This run uses the IHP SG13G2 PDK with a modified .lib file. The gates' delay, capacitance and power values were changed, so the results differ from those of the original IHP SG13G2. The other PDK files (.lef, .gds, wire RC) are unchanged.

<file path="config.mk">
export PLATFORM = ihp-sg13g2
export DESIGN_NAME = axi_stream_sync_fifo
export DESIGN_NICKNAME = d
export VERILOG_FILES = /design/src/rtl/axi_stream_sync_fifo.sv
export SDC_FILE = /design/constraint.sdc
export NUM_CORES = 1
export LEC_CHECK = 0
export BUFFER_PORTS_ARGS = -buffer_cell sg13g2_buf_2
export CORE_MARGIN = 20
export CORE_UTILIZATION = 55
export CTS_CLUSTER_SIZE = 4
export DETAILED_ROUTE_END_ITERATION = 8
export GPL_ROUTABILITY_DRIVEN = 0
export LIB_FILES = /design/modified/sg13g2_stdcell_typ_1p20V_25C.lib
export PLACE_DENSITY = 0.78
export SLEW_MARGIN = 20
export SYNTH_ARGS = -nofsm -noshare
export SYNTH_HDL_FRONTEND = slang
export SYNTH_SLANG_ARGS = --single-unit
</file>
<file path="constraint.sdc">
create_clock -name clk -period 4.8 [get_ports clk]
set_clock_uncertainty 0.15 [all_clocks]
set_input_delay 1.2 -clock clk [delete_from_list [all_inputs] [get_ports clk]]
set_output_delay 1.2 -clock clk [all_outputs]
set_load 0.05 [all_outputs]
</file>
<file path="src/rtl/axi_stream_sync_fifo.sv">
// axi_stream_sync_fifo: single-clock AXI4-Stream FIFO carrying a complete beat
// (TDATA, TSTRB, TKEEP, TLAST, TID, TDEST, TUSER) from slave to master side.
// The head beat lives in a dedicated output register. Because of that, every
// master-side output is a flop, and the payload holds still while stalled.
// Optional build macro: AXIS_FIFO_PACKET_MODE_EN. When it is defined, the
// master side only presents beats once a complete packet is stored. A release
// mode also drains a full FIFO that holds no packet end.
module axi_stream_sync_fifo #(
  parameter int byte_width = 4,
  parameter int id_width   = 1,
  parameter int dest_width = 1,
  parameter int user_width = 1,
  parameter int depth_log2 = 4
) (
  input  logic                    clk,
  input  logic                    resetn,
  input  logic                    s_tvalid,
  output logic                    s_tready,
  input  logic [8*byte_width-1:0] s_tdata,
  input  logic [byte_width-1:0]   s_tstrb,
  input  logic [byte_width-1:0]   s_tkeep,
  input  logic                    s_tlast,
  input  logic [id_width-1:0]     s_tid,
  input  logic [dest_width-1:0]   s_tdest,
  input  logic [user_width-1:0]   s_tuser,
  output logic                    m_tvalid,
  input  logic                    m_tready,
  output logic [8*byte_width-1:0] m_tdata,
  output logic [byte_width-1:0]   m_tstrb,
  output logic [byte_width-1:0]   m_tkeep,
  output logic                    m_tlast,
  output logic [id_width-1:0]     m_tid,
  output logic [dest_width-1:0]   m_tdest,
  output logic [user_width-1:0]   m_tuser,
  output logic [depth_log2:0]     level
);

  localparam int Depth = 1 << depth_log2;
  localparam int LvlW  = depth_log2 + 1;
  localparam int BeatW = 8*byte_width + 2*byte_width + 1 + id_width + dest_width + user_width;
  localparam logic [LvlW-1:0] Full = {1'b1, {depth_log2{1'b0}}};
  localparam logic [LvlW-1:0] Empty = {LvlW{1'b0}};

  logic [BeatW-1:0]      mem_q [Depth];
  logic [depth_log2-1:0] wr_ptr_q, wr_ptr_d;
  logic [depth_log2-1:0] rd_ptr_q, rd_ptr_d;
  logic [LvlW-1:0]       level_q, level_d;
  logic [BeatW-1:0]      out_q, out_d;
  logic                  s_tready_q, s_tready_d;
  logic                  m_tvalid_q, m_tvalid_d;
  logic [BeatW-1:0]      in_beat_s;
  logic                  push_s, pop_s;
`ifdef AXIS_FIFO_PACKET_MODE_EN
  logic [LvlW-1:0]       pkt_q, pkt_d;
  logic                  rel_q, rel_d;
`endif

  // Strobes are masked with keep on entry so the master never shows strb without keep.
  assign in_beat_s = {s_tdata, s_tstrb & s_tkeep, s_tkeep, s_tlast, s_tid, s_tdest, s_tuser};
  assign {m_tdata, m_tstrb, m_tkeep, m_tlast, m_tid, m_tdest, m_tuser} = out_q;
  assign push_s   = s_tvalid && s_tready_q;
  assign pop_s    = m_tvalid_q && m_tready;
  assign s_tready = s_tready_q;
  assign m_tvalid = m_tvalid_q;
  assign level    = level_q;

  // Next-state for pointers, occupancy, head register and handshake flags.
  always_comb begin
    wr_ptr_d = push_s ? (wr_ptr_q + depth_log2'(1)) : wr_ptr_q;
    rd_ptr_d = pop_s  ? (rd_ptr_q + depth_log2'(1)) : rd_ptr_q;

    case ({push_s, pop_s})
      2'b10:   level_d = level_q + LvlW'(1);
      2'b01:   level_d = level_q - LvlW'(1);
      default: level_d = level_q;
    endcase

    // The head is reloaded only when it is consumed or when the FIFO was empty.
    // A beat being written into the new head slot bypasses the memory.
    out_d = out_q;
    if (pop_s || (level_q == Empty)) begin
      if (push_s && (rd_ptr_d == wr_ptr_q)) begin
        out_d = in_beat_s;
      end else if (level_d != Empty) begin
        out_d = mem_q[rd_ptr_d];
      end else begin
        out_d = out_q;
      end
    end else begin
      out_d = out_q;
    end

    s_tready_d = (level_d != Full);

`ifdef AXIS_FIFO_PACKET_MODE_EN
    case ({push_s && s_tlast, pop_s && m_tlast})
      2'b10:   pkt_d = pkt_q + LvlW'(1);
      2'b01:   pkt_d = pkt_q - LvlW'(1);
      default: pkt_d = pkt_q;
    endcase
    // A full FIFO that holds no packet end would deadlock. In that case, drain
    // it cut-through until a beat with TLAST leaves.
    rel_d = (rel_q && !(pop_s && m_tlast)) || ((level_d == Full) && (pkt_d == Empty));
    m_tvalid_d = (level_d != Empty) && ((pkt_d != Empty) || rel_d);
`else
    m_tvalid_d = (level_d != Empty);
`endif
  end

  // Beat storage; contents need no reset because the pointers define validity.
  always_ff @(posedge clk) begin
    if (push_s) begin
      mem_q[wr_ptr_q] <= in_beat_s;
    end
  end

  // Control and output registers, cleared immediately on reset assertion.
  always_ff @(posedge clk or negedge resetn) begin
    if (!resetn) begin
      wr_ptr_q   <= {depth_log2{1'b0}};
      rd_ptr_q   <= {depth_log2{1'b0}};
      level_q    <= Empty;
      out_q      <= {BeatW{1'b0}};
      s_tready_q <= 1'b0;
      m_tvalid_q <= 1'b0;
`ifdef AXIS_FIFO_PACKET_MODE_EN
      pkt_q      <= Empty;
      rel_q      <= 1'b0;
`endif
    end else begin
      wr_ptr_q   <= wr_ptr_d;
      rd_ptr_q   <= rd_ptr_d;
      level_q    <= level_d;
      out_q      <= out_d;
      s_tready_q <= s_tready_d;
      m_tvalid_q <= m_tvalid_d;
`ifdef AXIS_FIFO_PACKET_MODE_EN
      pkt_q      <= pkt_d;
      rel_q      <= rel_d;
`endif
    end
  end

endmodule
</file>
<file path="ihp-sg13g2_excerpts/config.mk">
# Excerpt of ihp-sg13g2/config.mk
# The design's config.mk overrides what is set with ?=.
export DONT_USE_CELLS += \
sg13g2_lgcp_1 \
sg13g2_sighold \
sg13g2_slgcp_1 \
sg13g2_dfrbp_2
export IO_PLACER_V ?= Metal2
export IO_PLACER_H ?= Metal3
export CORE_MARGIN ?= 17.5
export PLACE_DENSITY ?= 0.65
export MIN_ROUTING_LAYER    ?= Metal2
export MAX_ROUTING_LAYER    ?= Metal5
</file>
<file path="ihp-sg13g2_excerpts/tech.lef">
# Excerpt of ihp-sg13g2/lef/sg13g2_tech.lef
LAYER Metal1
  TYPE ROUTING ;
  DIRECTION HORIZONTAL ;
  PITCH 0.42 ;
  WIDTH 0.16 ;
END Metal1
LAYER Metal2
  TYPE ROUTING ;
  DIRECTION VERTICAL ;
  PITCH 0.48 ;
  WIDTH 0.20 ;
END Metal2
LAYER Metal3
  TYPE ROUTING ;
  DIRECTION HORIZONTAL ;
  PITCH 0.42 ;
  WIDTH 0.20 ;
END Metal3
LAYER Metal4
  TYPE ROUTING ;
  DIRECTION VERTICAL ;
  PITCH 0.48 ;
  WIDTH 0.20 ;
END Metal4
LAYER Metal5
  TYPE ROUTING ;
  DIRECTION HORIZONTAL ;
  PITCH 0.42 ;
  WIDTH 0.20 ;
END Metal5
# Excerpt of ihp-sg13g2/lef/sg13g2_stdcell.lef
SITE CoreSite
  CLASS CORE ;
  SIZE 0.48 BY 3.78 ;
END CoreSite
</file>
<file path="ihp-sg13g2_excerpts/setRC.tcl">
# Excerpt of ihp-sg13g2/setRC.tcl
# Resistance in kohm and capacitance in pF, per um of wire. Final timing uses extracted values instead.
set_layer_rc -layer Metal2 -resistance 2.53519E-03 -capacitance 1.69121E-04
set_layer_rc -layer Metal3 -resistance 1.54329E-03 -capacitance 1.82832E-04
set_layer_rc -layer Metal4 -resistance 6.31424E-04 -capacitance 1.66454E-04
set_layer_rc -layer Metal5 -resistance 6.84051E-04 -capacitance 8.57431E-05
set_wire_rc -signal -resistance 2.07259E-03 -capacitance 1.73072E-04
set_wire_rc -clock -resistance 2.48603E-03 -capacitance 1.44812E-04
</file>
<file path="ihp-sg13g2_excerpts/modified/cells.lib">
/* Modified .lib (not the original IHP SG13G2 values) */
/* Excerpt of the modified library that the flow read. It holds, for a selection of cell families,
   the type with the most total area after synthesis of the first run. Some cells of the worst setup
   path after layout of the first run are included. Some of that path's arcs have their delay table,
   with only the index points near the path's slews and loads. Where several tables fit an arc's
   edges, the slowest sets its delay; tables that set no delay on this path are left out. Further
   tables are examples, with their first few index points only. Everything else is left out. */
/* /design/modified/sg13g2_stdcell_typ_1p20V_25C.lib (modified) */
library (sg13g2_stdcell_typ_1p20V_25C) {
  delay_model : table_lookup;
  capacitive_load_unit (1,pf);
  leakage_power_unit : "1pW";
  time_unit : "1ns";
  voltage_unit : "1V";
  nom_voltage : 1.2;
  power_lut_template (POWER_7x7ds1) {
    variable_1 : input_transition_time;
    variable_2 : total_output_net_capacitance;
  }
  lu_table_template (TIMING_DELAY_7x7ds1) {
    variable_1 : input_net_transition;
    variable_2 : total_output_net_capacitance;
  }
  power_lut_template (passive_POWER_7x1ds1) {
    variable_1 : input_transition_time;
  }
  cell (sg13g2_a21oi_1) {
    area : 9.072;
    cell_leakage_power : 64.1071;
    pin (Y) {
      direction : "output";
      function : "!((A1*A2)+B1)";
      timing () {
        related_pin : "A2";
        timing_sense : negative_unate;
        timing_type : combinational;
        cell_fall (TIMING_DELAY_7x7ds1) {
          index_1 ("0.0186, 0.0966, 0.174");
          index_2 ("0.001, 0.0234, 0.039");
          values ( \
            "0.0494108, 0.156215, 0.228546", \
            "0.0819535, 0.198409, 0.27134", \
            "0.103345, 0.234953, 0.31082" \
          );
        }
      }
    }
    pin (A1) {
      direction : "input";
      capacitance : 0.00434004;
    }
    pin (A2) {
      direction : "input";
      capacitance : 0.00439127;
    }
    pin (B1) {
      direction : "input";
      capacitance : 0.00414474;
    }
  }
  cell (sg13g2_and2_1) {
    area : 9.072;
    cell_leakage_power : 134.858;
    pin (X) {
      direction : "output";
      function : "(A*B)";
      timing () {
        related_pin : "A";
        timing_sense : positive_unate;
        timing_type : combinational;
        cell_rise (TIMING_DELAY_7x7ds1) {
          index_1 ("0.0186, 0.0966, 0.174");
          index_2 ("0.001, 0.0234, 0.039");
          values ( \
            "0.078894, 0.160748, 0.212754", \
            "0.1172, 0.200212, 0.252128", \
            "0.142337, 0.226332, 0.278517" \
          );
        }
      }
    }
    pin (A) {
      direction : "input";
      capacitance : 0.00289852;
    }
    pin (B) {
      direction : "input";
      capacitance : 0.00289118;
    }
  }
  cell (sg13g2_buf_2) {
    area : 9.072;
    cell_leakage_power : 214.223;
    pin (X) {
      direction : "output";
      function : "A";
      timing () {
        related_pin : "A";
        timing_sense : positive_unate;
        timing_type : combinational;
        cell_rise (TIMING_DELAY_7x7ds1) {
          index_1 ("0.0966, 0.174, 0.3294");
          index_2 ("0.001, 0.0468");
          values ( \
            "0.129042, 0.227318", \
            "0.162472, 0.262792", \
            "0.210853, 0.317009" \
          );
        }
      }
    }
    pin (A) {
      direction : "input";
      capacitance : 0.00267165;
    }
  }
  cell (sg13g2_dfrbpq_1) {
    area : 48.9888;
    cell_leakage_power : 316.52;
    pin (Q) {
      direction : "output";
      function : "IQ";
      timing () {
        related_pin : "CLK";
        timing_sense : non_unate;
        timing_type : rising_edge;
        cell_rise (TIMING_DELAY_7x7ds1) {
          index_1 ("0.0186, 0.0966");
          index_2 ("0.001, 0.0234, 0.039, 0.0648");
          values ( \
            "0.175069, 0.248143, 0.296657, 0.377151", \
            "0.217149, 0.290866, 0.33951, 0.419604" \
          );
        }
      }
    }
    pin (CLK) {
      direction : "input";
      capacitance : 0.00373907;
      internal_power () {
        rise_power (passive_POWER_7x1ds1) {
          index_1 ("0.0186, 0.0966, 0.174");
          values ( \
            "0.0100526, 0.00970106, 0.00972508" \
          );
        }
      }
    }
    pin (D) {
      direction : "input";
      capacitance : 0.00191649;
    }
    pin (RESET_B) {
      direction : "input";
      capacitance : 0.00686699;
    }
    ff (IQ,IQN) {
      clear : "RESET_B'";
      clocked_on : "CLK";
      next_state : "D";
    }
  }
  cell (sg13g2_inv_1) {
    area : 5.4432;
    cell_leakage_power : 48.5125;
    pin (Y) {
      direction : "output";
      function : "!(A)";
      timing () {
        related_pin : "A";
        timing_sense : negative_unate;
        timing_type : combinational;
        cell_rise (TIMING_DELAY_7x7ds1) {
          index_1 ("0.0186, 0.0966, 0.174");
          index_2 ("0.001, 0.0234, 0.039");
          values ( \
            "0.0228268, 0.0942356, 0.142232", \
            "0.0442151, 0.141391, 0.1913", \
            "0.0548998, 0.178743, 0.234473" \
          );
        }
      }
    }
    pin (A) {
      direction : "input";
      capacitance : 0.00329757;
    }
  }
  cell (sg13g2_mux2_1) {
    area : 18.144;
    cell_leakage_power : 172.437;
    pin (X) {
      direction : "output";
      function : "(!S*A0)+(S*A1)";
      timing () {
        related_pin : "S";
        timing_sense : negative_unate;
        timing_type : combinational;
        when : "(A0 * !A1)";
        cell_fall (TIMING_DELAY_7x7ds1) {
          index_1 ("0.174, 0.3294, 0.6408, 1.263");
          index_2 ("0.001, 0.0234, 0.039");
          values ( \
            "0.173939, 0.233238, 0.265996", \
            "0.201404, 0.260787, 0.293455", \
            "0.241575, 0.30098, 0.333734", \
            "0.297214, 0.357265, 0.389984" \
          );
        }
      }
      internal_power () {
        related_pin : "S";
        rise_power (POWER_7x7ds1) {
          index_1 ("0.0186, 0.0966, 0.174");
          index_2 ("0.001, 0.0234");
          values ( \
            "0.0106198, 0.0110651", \
            "0.010513, 0.0109357", \
            "0.0104764, 0.0108163" \
          );
        }
      }
    }
    pin (A0) {
      direction : "input";
      capacitance : 0.00297519;
    }
    pin (A1) {
      direction : "input";
      capacitance : 0.00308653;
    }
    pin (S) {
      direction : "input";
      capacitance : 0.00540383;
    }
  }
  cell (sg13g2_nand2_1) {
    area : 7.2576;
    cell_leakage_power : 55.247;
    pin (Y) {
      direction : "output";
      function : "!(A*B)";
      timing () {
        related_pin : "A";
        timing_sense : negative_unate;
        timing_type : combinational;
        cell_fall (TIMING_DELAY_7x7ds1) {
          index_1 ("0.0186, 0.0966, 0.174");
          index_2 ("0.001, 0.0234, 0.039");
          values ( \
            "0.0301493, 0.124142, 0.187883", \
            "0.0529312, 0.165599, 0.230177", \
            "0.0657727, 0.201198, 0.27019" \
          );
        }
      }
    }
    pin (A) {
      direction : "input";
      capacitance : 0.00352083;
    }
    pin (B) {
      direction : "input";
      capacitance : 0.00363331;
    }
  }
  cell (sg13g2_nor2_1) {
    area : 7.2576;
    cell_leakage_power : 57.2172;
    pin (Y) {
      direction : "output";
      function : "!(A+B)";
      internal_power () {
        related_pin : "B";
        rise_power (POWER_7x7ds1) {
          index_1 ("0.0186, 0.0966, 0.174");
          index_2 ("0.001, 0.0234, 0.039");
          values ( \
            "0.0029629, 0.00351708, 0.00352041", \
            "0.00285225, 0.00318111, 0.00322822", \
            "0.00305664, 0.00315177, 0.00317702" \
          );
        }
      }
    }
    pin (A) {
      direction : "input";
      capacitance : 0.00340556;
    }
    pin (B) {
      direction : "input";
      capacitance : 0.00326935;
    }
  }
  cell (sg13g2_nor3_1) {
    area : 9.072;
    pin (Y) {
      direction : "output";
      function : "!(A+B+C)";
      timing () {
        related_pin : "C";
        timing_sense : negative_unate;
        timing_type : combinational;
        cell_fall (TIMING_DELAY_7x7ds1) {
          index_1 ("0.0966, 0.174");
          index_2 ("0.001, 0.0234, 0.039");
          values ( \
            "0.044578, 0.112276, 0.146336", \
            "0.0562217, 0.14456, 0.184562" \
          );
        }
      }
    }
    pin (A) {
      direction : "input";
      capacitance : 0.0033723;
    }
    pin (B) {
      direction : "input";
      capacitance : 0.00338493;
    }
    pin (C) {
      direction : "input";
      capacitance : 0.00324661;
    }
  }
  cell (sg13g2_o21ai_1) {
    area : 9.072;
    cell_leakage_power : 113.976;
    pin (Y) {
      direction : "output";
      function : "!((A1+A2)*B1)";
      timing () {
        related_pin : "A1";
        timing_sense : negative_unate;
        timing_type : combinational;
        cell_rise (TIMING_DELAY_7x7ds1) {
          index_1 ("0.0186, 0.0966");
          index_2 ("0.001, 0.0234");
          values ( \
            "0.0842203, 0.28177", \
            "0.120139, 0.3226" \
          );
        }
      }
    }
    pin (A1) {
      direction : "input";
      capacitance : 0.00340527;
    }
    pin (A2) {
      direction : "input";
      capacitance : 0.00337401;
    }
    pin (B1) {
      direction : "input";
      capacitance : 0.00324173;
    }
  }
  cell (sg13g2_or3_1) {
    area : 12.7008;
    cell_leakage_power : 73.1538;
    pin (X) {
      direction : "output";
      function : "(A+B+C)";
      timing () {
        related_pin : "A";
        timing_sense : positive_unate;
        timing_type : combinational;
        cell_rise (TIMING_DELAY_7x7ds1) {
          index_1 ("0.0186, 0.0966");
          index_2 ("0.001, 0.0234, 0.039");
          values ( \
            "0.0716576, 0.146739, 0.195257", \
            "0.117041, 0.192559, 0.241033" \
          );
        }
      }
    }
    pin (A) {
      direction : "input";
      capacitance : 0.00370975;
    }
    pin (B) {
      direction : "input";
      capacitance : 0.00361451;
    }
    pin (C) {
      direction : "input";
      capacitance : 0.0034364;
    }
  }
  cell (sg13g2_tiehi) {
    area : 7.2576;
    cell_leakage_power : 55.1628;
    pin (L_HI) {
      direction : "output";
      function : "1";
    }
  }
  cell (sg13g2_xnor2_1) {
    area : 14.5152;
    cell_leakage_power : 134.389;
    pin (Y) {
      direction : "output";
      function : "!(A^B)";
      timing () {
        related_pin : "A";
        timing_sense : non_unate;
        timing_type : combinational;
        cell_rise (TIMING_DELAY_7x7ds1) {
          index_1 ("0.0186, 0.0966");
          index_2 ("0.001, 0.0234, 0.039");
          values ( \
            "0.0429729, 0.147268, 0.218314", \
            "0.0647309, 0.172681, 0.244014" \
          );
        }
      }
    }
    pin (A) {
      direction : "input";
      capacitance : 0.00556557;
    }
    pin (B) {
      direction : "input";
      capacitance : 0.00503743;
    }
  }
}
</file>
# results with the modified .lib
---- The excerpt's cells in the synthesized netlist of the first run ----
instances and area
  cell type         number  area (sq um)
  dfrbpq_1          763     37378.5
  mux2_1            824     14950.7
  nor2_1            248     1799.9
  o21ai_1           193     1750.9
  a21oi_1           178     1614.8
  buf_2             146     1324.5
  nand2_1           171     1241.0
  or3_1             46      584.2
  nor3_1            46      417.3
  xnor2_1           15      217.7
  inv_1             25      136.1
  and2_1            12      108.9
  tiehi             1       7.3
  other types (23)  629     9301.7
  all cells         3297    70833.5

---- Cell delays on the worst setup path of the routed design of the first run ----
Extracted parasitics: loads include the wires, and delays are computed at the effective capacitance, not at the whole load.
start of the path
  path kind ............................... register -> register
  launch clock arrival .................... 0.6026 ns
arc by arc
  cell type  arc       transitions   input wire delay (ns)  slew at the input (ns)  load capacitance (pF)  cell delay (ns)  output arrival (ns)
  dfrbpq_1   CLK -> Q  rise -> rise  0.0000                 0.0304                  0.0368                 0.2960           0.8987
  buf_1      A -> X    rise -> rise  0.0004                 0.1730                  0.0189                 0.2166           1.1157
  buf_2      A -> X    rise -> rise  0.0004                 0.1194                  0.0385                 0.2196           1.3356
  buf_1      A -> X    rise -> rise  0.0008                 0.1224                  0.0478                 0.3089           1.6453
  buf_1      A -> X    rise -> rise  0.0018                 0.2755                  0.0499                 0.3657           2.0129
  buf_1      A -> X    rise -> rise  0.0010                 0.2876                  0.0317                 0.2994           2.3133
  buf_1      A -> X    rise -> rise  0.0007                 0.1879                  0.0568                 0.3677           2.6817
  buf_1      A -> X    rise -> rise  0.0008                 0.3255                  0.0610                 0.4226           3.1051
  mux2_1     S -> X    rise -> fall  0.0008                 0.3492                  0.0177                 0.2480           3.3539
  inv_1      A -> Y    fall -> rise  0.0004                 0.0710                  0.0052                 0.0538           3.4081
  a21oi_1    A2 -> Y   rise -> fall  0.0000                 0.0423                  0.0070                 0.0887           3.4968
  a221oi_1   B1 -> Y   fall -> rise  0.0001                 0.1208                  0.0058                 0.1945           3.6915
  nor3_1     C -> Y    rise -> fall  0.0001                 0.1696                  0.0058                 0.0741           3.7656
  o21ai_1    A1 -> Y   fall -> rise  0.0001                 0.0617                  0.0046                 0.1360           3.9018
  nand2_1    A -> Y    rise -> fall  0.0000                 0.1104                  0.0025                 0.0629           3.9647
at the end point
  arrival ................................. 3.9647 ns
  required time ........................... 5.1192 ns
  path slack .............................. 1.1545 ns

# results with the modified .lib
==> results.ini, run 1 <==
[floorplanning]
dieArea_sq_um=159000
rows=94
coreArea_sq_um=127000
fp.dieH_microns=399
io_pins=99
tap_cells=0
die_width_microns=399
start_util_pct=55.6

[clock_network]
cts-buffers-inserted=240
htree_levels=5
cts_num_sinks=763
cts_setup_buffers=0
cts-root-buf=buf_16
postCtsHoldBufs=0
clk_pin_slew_ns=0.03
clk_path_buf_depth=4
cts_tree=done
clock_latency_ns=0.60
postCtsResizedCells=0

[hold_path]
min_to=mem_q[9][10]
min_from=mem_q[9][10]
holdPathStages=2
hp-class=reg2reg

[worst_setup_path]
path_class=reg2reg
r2r_setup_slack_ns=1.15
r2r-end=out_q[28]
startpoint_type=flip-flop
crit_fanout=8
crit_required_ns=5.12
crit-reg2reg-launch=rd_ptr_q[2]
end_kind=flip-flop
ff2ff_path_depth=14
critPathArrivalTime_ns=3.96

[routing]
wl_metal3_mm=69.3
drt-wirelength-per-cell_microns=35.1
drc=0
num_vias=28936
wl_metal4_mm=8.04
via_per_inst=6.53
wl_metal2_mm=78.3
postRouteAntennaNets=0
dr.pass1.iters=5
wl_mm=156
drt_iter0_markers=1843

[power_and_ir_drop]
pwr-share-comb_pct=32.9
leakagePower_nw=2970
switchingPower_w=0.00946
peakVddDrop_uv=8300
power_w=0.0324
internal_power_w=0.0229
power.density_nw_per_um2=369
seqPwrFrac_pct=39.9
clockPowerShare_pct=27.2
switching_share_pct=29.3

[global_routing]
grt_usage_pct=12.5
overflow=0
grt_pass1_vias=29351
grt_start_max_net_pins=17
antenna_found_initial=0
grt_pass1_wl_mm=231

[synthesis]
netlist_area_sq_um=70800
synth.avg_cell_area_sq_um=21.5
synth_compound_area_share_pct=7.46
yosysTopAreaCell=dfrbpq_1
ys_warn_count=1
synth-simple-area-share_pct=8.16
synth_cells=3297
synth_top_area_share_pct=52.8
synth-xor-area-share_pct=0.348
synth_seq_cells=763
yosysUniqueCellTypes=36
synth_comb_area_leader=multiplexers
yosysSeqAreaShare_pct=52.8
synthTopCellsByArea=dfrbpq_1 (53%), mux2_1 (21%), mux4_1 (4.6%), nor2_1 (2.5%), o21ai_1 (2.5%)
synth_mux_area_share_pct=25.7

[sta]
setup_viol=0
drv_fanout=1
rsz0062_at_grt=no
max_slew_margin_pct=66.5
setup_tns_ns=0
min_period_ns=3.65
fmax_mhz=274
hold_viol_final=0
post-route-period-util_pct=75.9
tightest_slew_ns=0.841
slew_viol_final=0

[place]
place_hpwl_mm=110
port_buffers=98

[layout]
syn_to_final_growth_pct=23.7
nets=4481
drive_gt1_share_pct=8.57
n_antenna_cell=0

[flow_run]
maxCapViolCount=0

[status]
violations=fanout limit
status=finished with violations

[layout make-up]
cell class / count / area, sq um
multi-input cells: 2134 / 29500
clock buffers: 242 / 10900
flip-flops and latches: 763 / 37400
fillers: 5278 / 39800
tie cells: 704 / 5110
inverters: 26 / 154
repair buffers: 564 / 4470
[Yosys cell counts]
| master | count |
|---|---|
| or2_1 | 8 |
| o21ai_1 | 193 |
| mux4_1 | 86 |
| a21oi_1 | 178 |
| nor4_1 | 43 |
| mux2_1 | 824 |
| inv_8 | 1 |
| and4_1 | 2 |
| nand4_1 | 5 |
| nand3b_1 | 4 |
| nand2_1 | 171 |
| or3_1 | 46 |
| a221oi_1 | 80 |
| or4_1 | 1 |
| xnor2_1 | 15 |
| buf_16 | 5 |
| tiehi | 1 |
| buf_8 | 19 |
| nor4_2 | 1 |
| xor2_1 | 2 |
| nand2b_1 | 55 |
| nor3_1 | 46 |
| nor2b_1 | 27 |
| nor2_1 | 248 |
| and3_2 | 1 |
| a22oi_1 | 66 |
| dfrbpq_1 | 763 |
| and3_1 | 2 |
| buf_2 | 146 |
| inv_1 | 25 |
| buf_1 | 164 |
| a21o_1 | 2 |
| a21o_2 | 1 |
| nand3_1 | 15 |
| and2_1 | 12 |
| buf_4 | 39 |
[cell families (layout without fill, tap and decap cells)]
family          Yosys count  in the layout
xor+xnor                 17             17
compound gates          520            520
simple gates            687            687
flops                   763            763
mux                     910            910
buf+inv                 399            832
other cells               1            704
[metal layers]
| layer | global-route usage, % | share of wire, % | vias up |
|---|---|---|---|
| Metal1 | - | - | 14143 |
| Metal2 | 30.6 | 50 | 13690 |
| Metal3 | 20.1 | 45 | 1093 |
| Metal4 | 0.545 | 5.2 | 10 |
| Metal5 | 0 | 0.039 | - |
[metrics by stage]
step	worst slack [ns]	cell area, sq um	cells	utilization, %	hold WS (ns)
after CTS	1.19	87600	4433	68.8	0.178
final	1.15	87600	4433	68.8	0.177
after global routing	0.870	87600	4433	68.8	0.190
after floorplan	1.84	75900	4000	-	0.154
after global placement	0.815	76700	4191	60.2	0.165
after detailed placement	0.707	76700	4191	60.2	0.169
[registers in the layout, summed over array words and instances, names as in the netlist]
register,flops
level,5
m_tvalid,1
mem_q,704
out_q,44
rd_ptr_q,4
s_tready,1
wr_ptr_q,4
[power by group through the flow]
stage | registers (W) | clock network (W) | logic (W)
2_1_floorplan | 0.0127 | 0 | 0.00817
5_1_grt | 0.0131 | 0.00907 | 0.0114
3_5_place_dp | 0.0129 | 0 | 0.0104
6_report | 0.0129 | 0.00879 | 0.0106
4_1_cts | 0.0129 | 0.00878 | 0.0105
3_3_place_gp | 0.0129 | 0 | 0.0102
[worst max-delay path, cell delays in order, from the launching register on]
cell      delay [ns]
dfrbpq_1        0.30
buf_1           0.22
buf_2           0.22
buf_1           0.31
buf_1           0.37
buf_1           0.30
buf_1           0.37
buf_1           0.42
mux2_1          0.25
inv_1           0.05
a21oi_1         0.09
a221oi_1        0.19
nor3_1          0.07
o21ai_1         0.14
nand2_1         0.06
[how the worst max path moves through the flow]
stage	depth (start not counted)	to	slack, ns	from
after floorplan	13	out_q[39]	1.84	m_tready
after global placement	11	out_q[30]	0.82	m_tready
after detailed placement	11	out_q[30]	0.71	m_tready
after CTS	14	out_q[28]	1.19	rd_ptr_q[2]
after global routing	14	out_q[28]	0.87	rd_ptr_q[2]
final	14	out_q[28]	1.15	rd_ptr_q[2]
[placed cells by master, fill, tap and decap left out, drive strengths merged, types with 46 or more instances in the layout]
| master | instances |
|---|---|
| nor3 | 46 |
| a221oi | 80 |
| a22oi | 66 |
| mux2 | 824 |
| nor2 | 248 |
| o21ai | 193 |
| nand2b | 55 |
| nand2 | 171 |
| tiehi | 704 |
| mux4 | 86 |
| dfrbpq | 763 |
| a21oi | 178 |
| buf | 806 |
| or3 | 46 |
No activity file was read; power rests on OpenSTA's default activity.
==> run 2: changes to the inputs <==
--- a/config.mk
+++ b/config.mk
@@ -5,6 +5,7 @@
 export SDC_FILE = /design/constraint.sdc
 export NUM_CORES = 1
 export LEC_CHECK = 0
+export ABC_AREA = 1
 export BUFFER_PORTS_ARGS = -buffer_cell sg13g2_buf_2
 export CORE_MARGIN = 20
 export CORE_UTILIZATION = 55
@@ -12,7 +13,7 @@
 export DETAILED_ROUTE_END_ITERATION = 8
 export GPL_ROUTABILITY_DRIVEN = 0
 export LIB_FILES = /design/modified/sg13g2_stdcell_typ_1p20V_25C.lib
-export PLACE_DENSITY = 0.78
+export PLACE_DENSITY = 0.79
 export SLEW_MARGIN = 20
 export SYNTH_ARGS = -nofsm -noshare
 export SYNTH_HDL_FRONTEND = slang
==> constraint.sdc (replaced) <==
create_clock -name clk -period 3.75 [get_ports clk]
set_clock_uncertainty 0.15 [all_clocks]
set_input_delay 0.9375 -clock clk [delete_from_list [all_inputs] [get_ports clk]]
set_output_delay 0.9375 -clock clk [all_outputs]
set_load 0.05 [all_outputs]
# results with the modified .lib
==> run 2 against run 1 <==
The flow still finishes with violations (fanout limit). Cell area fell by 0.16%. Global-route usage rose by 0.49 points. Area after synthesis fell by 3.0%. Via count rose by 19%. Sequential share of layout area rose by 0.068 points. Count of clock-buffer cells in the layout did not move. First-iteration DRC count rose by 25%. Die area fell by 2.7%. Combinational power rose by 51%. Critical endpoint is now out_q[41]. Largest cell class unchanged.
==> results.ini, run 2 <==
[sta]
hold_viol_final=0
fmax_mhz=336
drv_fanout=1
min_period_ns=2.97
setup_tns_ns=0
setup_viol=0
post-route-period-util_pct=79.3
tightest_slew_ns=0.696
max_slew_margin_pct=72.2
fin_hold_ws_ns=0.174
slew_viol_final=0
rsz0062_at_grt=no

[routing]
drt_iter0_markers=2299
dr.pass1.iters=5
wl_metal4_mm=9.80
drc=0
postRouteAntennaNets=0
num_vias=34353
wl_mm=158
drt-wirelength-per-cell_microns=27.3
via_per_inst=5.95
wl_metal2_mm=78.4
wl_metal3_mm=69.4

[power_and_ir_drop]
power.density_nw_per_um2=497
leakagePower_nw=2690
peakVddDrop_uv=13500

[layout]
final_cells=5771
nets=5819
utilization_pct=71.2
n_antenna_cell=0
syn_to_final_growth_pct=27.3
largest_reg_flops=704
final_common_cell=nand2_1
regMostFlops=mem_q
final_cell_mix=nand2_1 (872), dfrbpq_1 (763), o21ai_1 (713)
drive_gt1_share_pct=9.15

[worst_setup_path]
path_buf_inv=5
crit_fanout=8
critPathArrivalTime_ns=3.30
cp_slowest_cell=buf_1
crit_required_ns=4.07
end_kind=flip-flop
path_class=in2reg
crit_path_cell_trace=buf_2 > nand2_2 > nor3_1 > xnor2_1 > buf_8 > buf_2 > buf_1 > buf_1 > nor2_1 > nor3_1 > nand2b_1 > nor2_1 > nor3_1 > nor2_1 > nor2_1 > nor3_1 > nor2_1
slowest_delay_ns=0.30
cp_top_family=simple AND/OR/NAND/NOR gates
cpMostUsedCell=nor2_1
startpoint_type=input pin

[clock_network]
clock_latency_ns=0.61
postCtsHoldBufs=0
cts_num_sinks=763
htree_levels=5
cts_tree=done
cts-buffers-inserted=240
cts-root-buf=buf_16
cts_setup_buffers=0
clk_path_buf_depth=4
postCtsResizedCells=0
clk_pin_slew_ns=0.03

[floorplanning]
io_pins=99
start_util_pct=55.9
coreArea_sq_um=123000
rows=92
dieArea_sq_um=155000
die_width_microns=393
tap_cells=0
fp.dieH_microns=393

[synthesis]
synth_ff_type=dfrbpq_1
synth.avg_cell_area_sq_um=15.4
ys_warn_count=1
synth.most_common_cell=nand2_1
synth_top_area_share_pct=54.4
synthTopCellsByArea=dfrbpq_1 (54%), o21ai_1 (9.4%), nand2_1 (9.2%), nor2_1 (6.3%), nand2b_1 (5.1%)
yosysUniqueCellTypes=28
synth_seq_cells=763
synth_cells=4471
synth_common_cells=nand2_1 (872), dfrbpq_1 (763), o21ai_1 (713)
yosysTopAreaCell=dfrbpq_1
netlist_area_sq_um=68700
yosysSeqAreaShare_pct=54.4

[global_routing]
grt_pass1_wl_mm=241
grt_usage_pct=13.0
antenna_found_initial=0
grt_start_max_net_pins=17
grt_pass1_vias=33396
overflow=0

[status]
status=finished with violations
violations=fanout limit

[place]
dp_cells=5529
port_buffers=98
place_hpwl_mm=112

[hold_path]
hp-class=reg2reg

[flow_run]
maxCapViolCount=0

==> run 2: cell types whose count changed in the layout (fill, tap and decap cells not counted), moves of 66 or more <==
cell / before / now
a21oi_1: 178 / 6
a221oi_1: 80 / 0
a22oi_1: 66 / 0
buf_1: 430 / 519
mux2_1: 824 / 0
mux4_1: 86 / 0
nand2_1: 171 / 872
nand2b_1: 55 / 386
nand3_1: 15 / 218
nor2_1: 248 / 594
nor3_1: 46 / 295
o21ai_1: 193 / 713
==> run 2: logic make-up (layout without fill, tap and decap cells) <==
family,count (synthesis),after routing,synth area share [%]
and+or+nand+nor,2505,2505,29.5
DFF,763,763,54.4
AOI/OAI and AO/OA,719,719,9.49
buffers and inverters,462,1059,6.13
xor gates and xnor gates,21,21,0.444
other,1,704,0.0106
==> run 2: power breakdown <==
group | total, W | switching [W] | internal [W]
logic | 0.0160 | 0.00937 | 0.00663
clock network | 0.0113 | 0.00373 | 0.00753
registers | 0.0162 | 0.00148 | 0.0148
==> run 2: through the flow <==
stage                     worst slack (ns)  total power [W]  instance area, sq um
after detailed placement             0.188           0.0317                 76500
final                                0.776           0.0435                 87500
after floorplan                       1.06           0.0276                 73800
after global placement               0.221           0.0312                 76500
after global routing                 0.667           0.0456                 87500
after CTS                            0.856           0.0433                 87500
==> run 2: worst paths after layout <==
path / slack, ns / end / cells past startpoint / from
max in group asynchronous: 1.98 / out_q[35] / 3 / resetn
worst max-delay path: 0.78 / out_q[41] / 17 / m_tready
worst min-delay path: 0.17 / out_q[19] / 2 / out_q[19]
worst max register to register: 0.96 / out_q[41] / 16 / m_tvalid
worst min register to register: 0.17 / out_q[19] / 2 / out_q[19]
min in group asynchronous: 0.60 / out_q[25] / 1 / resetn
==> run 2: layout make-up <==
type,count,area [sq um]
Tie cell,704,5110
Sequential cell,763,37400
Timing Repair Buffer,744,6480
Multi-Input combinational cell,3245,27100
Clock buffer,242,10900
Fill cell,5331,35400
Inverter,73,412
==> run 2: metal layers <==
layer	part of all wire (%)	track usage, %
Metal2	50	32.2
Metal3	44	20.8
Metal4	6.2	0.300
Metal5	0.091	0
==> run 2: tightest hold or removal path, delay by kind of cell, from the launching register on <==
family           cells  cell delay (ns)
AND/OR/NAND/NOR      2             0.08
flip-flops           1             0.20
==> run 3: changes to the inputs <==
--- a/config.mk
+++ b/config.mk
@@ -5,7 +5,7 @@
 export SDC_FILE = /design/constraint.sdc
 export NUM_CORES = 1
 export LEC_CHECK = 0
-export ABC_AREA = 1
+export ABC_AREA = 0
 export BUFFER_PORTS_ARGS = -buffer_cell sg13g2_buf_2
 export CORE_MARGIN = 20
 export CORE_UTILIZATION = 55
@@ -13,7 +13,7 @@
 export DETAILED_ROUTE_END_ITERATION = 8
 export GPL_ROUTABILITY_DRIVEN = 0
 export LIB_FILES = /design/modified/sg13g2_stdcell_typ_1p20V_25C.lib
-export PLACE_DENSITY = 0.79
+export PLACE_DENSITY = 0.78
 export SLEW_MARGIN = 20
 export SYNTH_ARGS = -nofsm -noshare
 export SYNTH_HDL_FRONTEND = slang
==> constraint.sdc (replaced) <==
create_clock -name clk -period 3.1 [get_ports clk]
set_clock_uncertainty 0.15 [all_clocks]
set_input_delay 0.775 -clock clk [delete_from_list [all_inputs] [get_ports clk]]
set_output_delay 0.775 -clock clk [all_outputs]
set_load 0.05 [all_outputs]
# results with the modified .lib
==> run 3 against run 2 <==
The run still ends with fanout limit unresolved. Utilization fell by 1.3 points. Highest routed layer unchanged. Critical path type is now reg2reg. Critical endpoint is now out_q[7]. Cell area rose by 1.8%. Worst setup slack worse by 0.45 ns. Global-route usage decreased by 0.36 points. Sequential power increased by 23%. Sequential cell count did not move. Die area up 2.8%. First-iteration DRC count fell by 16%. Register-to-register slack lost 0.64 ns. Critical path depth fell by 6. Final cell count is 22% lower. Largest cell class unchanged. Sequential share of layout area down 0.77 points.
==> results.ini, run 3 (synthesis results as in run 1) <==
[global_routing]
overflow=0
grt_start_max_net_pins=17
antenna_found_initial=1
grt_pass1_wl_mm=234
grt_pass1_vias=29798
grt_usage_pct=12.7

[clock_network]
postCtsResizedCells=0
clk_path_buf_depth=4
clk_pin_slew_ns=0.03
cts-root-buf=buf_16
htree_levels=5
cts_tree=done
clock_latency_ns=0.61
cts_num_sinks=763
cts-buffers-inserted=240
postCtsHoldBufs=0
cts_setup_buffers=0

[routing]
wl_metal4_mm=7.91
drt-wirelength-per-cell_microns=35.2
wl_metal3_mm=69.0
wl_metal2_mm=81.1
dr.pass1.iters=5
wl_mm=158
drc=0
postRouteAntennaNets=0
via_per_inst=6.47
highest_layer=Metal5
drt_iter0_markers=1933
num_vias=29064

[power_and_ir_drop]
internal_power_w=0.0358
pwr-share-comb_pct=33.5
seqPwrFrac_pct=39.6
switching_share_pct=29.3
clockPowerShare_pct=26.9
power.density_nw_per_um2=568
leakagePower_nw=2920
switchingPower_w=0.0148
peakVddDrop_uv=22900

[worst_setup_path]
slowest_delay_ns=0.34
r2r_setup_slack_ns=0.32
path_class=reg2reg
r2r-end=out_q[7]
crit-reg2reg-launch=rd_ptr_q[2]
crit_fanout=8
critPathArrivalTime_ns=3.09
end_kind=flip-flop
crit_path_cell_trace=buf_2 > buf_2 > buf_8 > buf_1 > nor2b_1 > a21oi_1 > a21oi_1 > a221oi_1 > nor3_1 > o21ai_1 > nand2_1
crit_required_ns=3.41
startpoint_type=flip-flop
ff2ff_path_depth=11
cp_slowest_cell=dfrbpq_1

[floorplanning]
dieArea_sq_um=159000
die_width_microns=399
fp.dieH_microns=399
coreArea_sq_um=127000
io_pins=99
rows=94
start_util_pct=55.6
tap_cells=0

[sta]
rsz0062_at_grt=no
fmax_mhz=360
max_slew_margin_pct=78.3
min_period_ns=2.78
setup_tns_ns=0
slew_viol_final=0
drv_fanout=1
hold_viol_final=0
tightest_slew_ns=0.545
setup_viol=0
post-route-period-util_pct=89.5

[layout]
final_common_cell=mux2_1
syn_to_final_growth_pct=25.7
largest_reg_flops=704
nets=4539
final_cells=4491
regMostFlops=mem_q
final_cell_mix=mux2_1 (824), dfrbpq_1 (763), tiehi (704)
drive_gt1_share_pct=12.2
fin_area_sq_um=89100
utilization_pct=69.9
n_antenna_cell=0
nFillCells=5198

[place]
place_hpwl_mm=114
port_buffers=98
dp_cells=4249
postPlaceCellArea_sq_um=78100

[flow_run]
maxCapViolCount=0

[hold_path]
min_to=mem_q[11][10]
holdPathStages=2
hp-class=reg2reg
min_from=mem_q[11][10]

[status]
violations=fanout limit
status=finished with violations

[run 3: area by class of cell]
type | instances | area [sq um] | area share [%]
Sequential cell | 763 | 37400 | 42.0
Multi-Input combinational cell | 2134 | 29500 | 33.2
Clock buffer | 242 | 10900 | 12.3
Timing Repair Buffer | 622 | 5930 | 6.66
Tie cell | 704 | 5110 | 5.74
Inverter | 26 | 154 | 0.173
[run 3: power groups by stage]
stage          Clock, W  Combinational (W)  Sequential (W)
6_report         0.0136             0.0170          0.0200
5_1_grt          0.0140             0.0180          0.0204
4_1_cts          0.0136             0.0168          0.0200
3_5_place_dp          0             0.0165          0.0201
3_3_place_gp          0             0.0162          0.0199
2_1_floorplan         0             0.0127          0.0197
[run 3: how the worst max path moves through the flow]
stage                           start        end  slack [ns]  depth (start not counted)
after floorplan              m_tready  out_q[39]        0.57                         13
after global placement       m_tready   out_q[7]        0.08                         11
after detailed placement     m_tready  out_q[36]       -0.02                         11
after CTS                 rd_ptr_q[0]  out_q[26]        0.33                         10
after global routing      rd_ptr_q[0]  out_q[32]        0.14                         10
final                     rd_ptr_q[2]   out_q[7]        0.32                         11
[run 3: worst max-delay path, delay by kind of cell, from the launching register on]
family	cells	cell delay, ns
compound gates	4	0.73
buf+inv	4	1.14
flops	1	0.34
simple gates	3	0.27
[run 3: metrics by stage]
stage / hold slack (ns) / setup WS [ns] / total power, W
6_report: 0.182 / 0.325 / 0.0506
5_1_grt: 0.169 / 0.139 / 0.0524
4_1_cts: 0.171 / 0.326 / 0.0504
3_5_place_dp: 0.171 / -0.0225 / 0.0366
3_3_place_gp: 0.163 / 0.0822 / 0.0362
2_1_floorplan: 0.154 / 0.566 / 0.0323
[run 3: metal layers]
layer,up-vias,track usage (%)
Metal4,14,0.748
Metal1,14251,-
Metal3,1017,20.0
Metal5,-,0
Metal2,13782,31.0
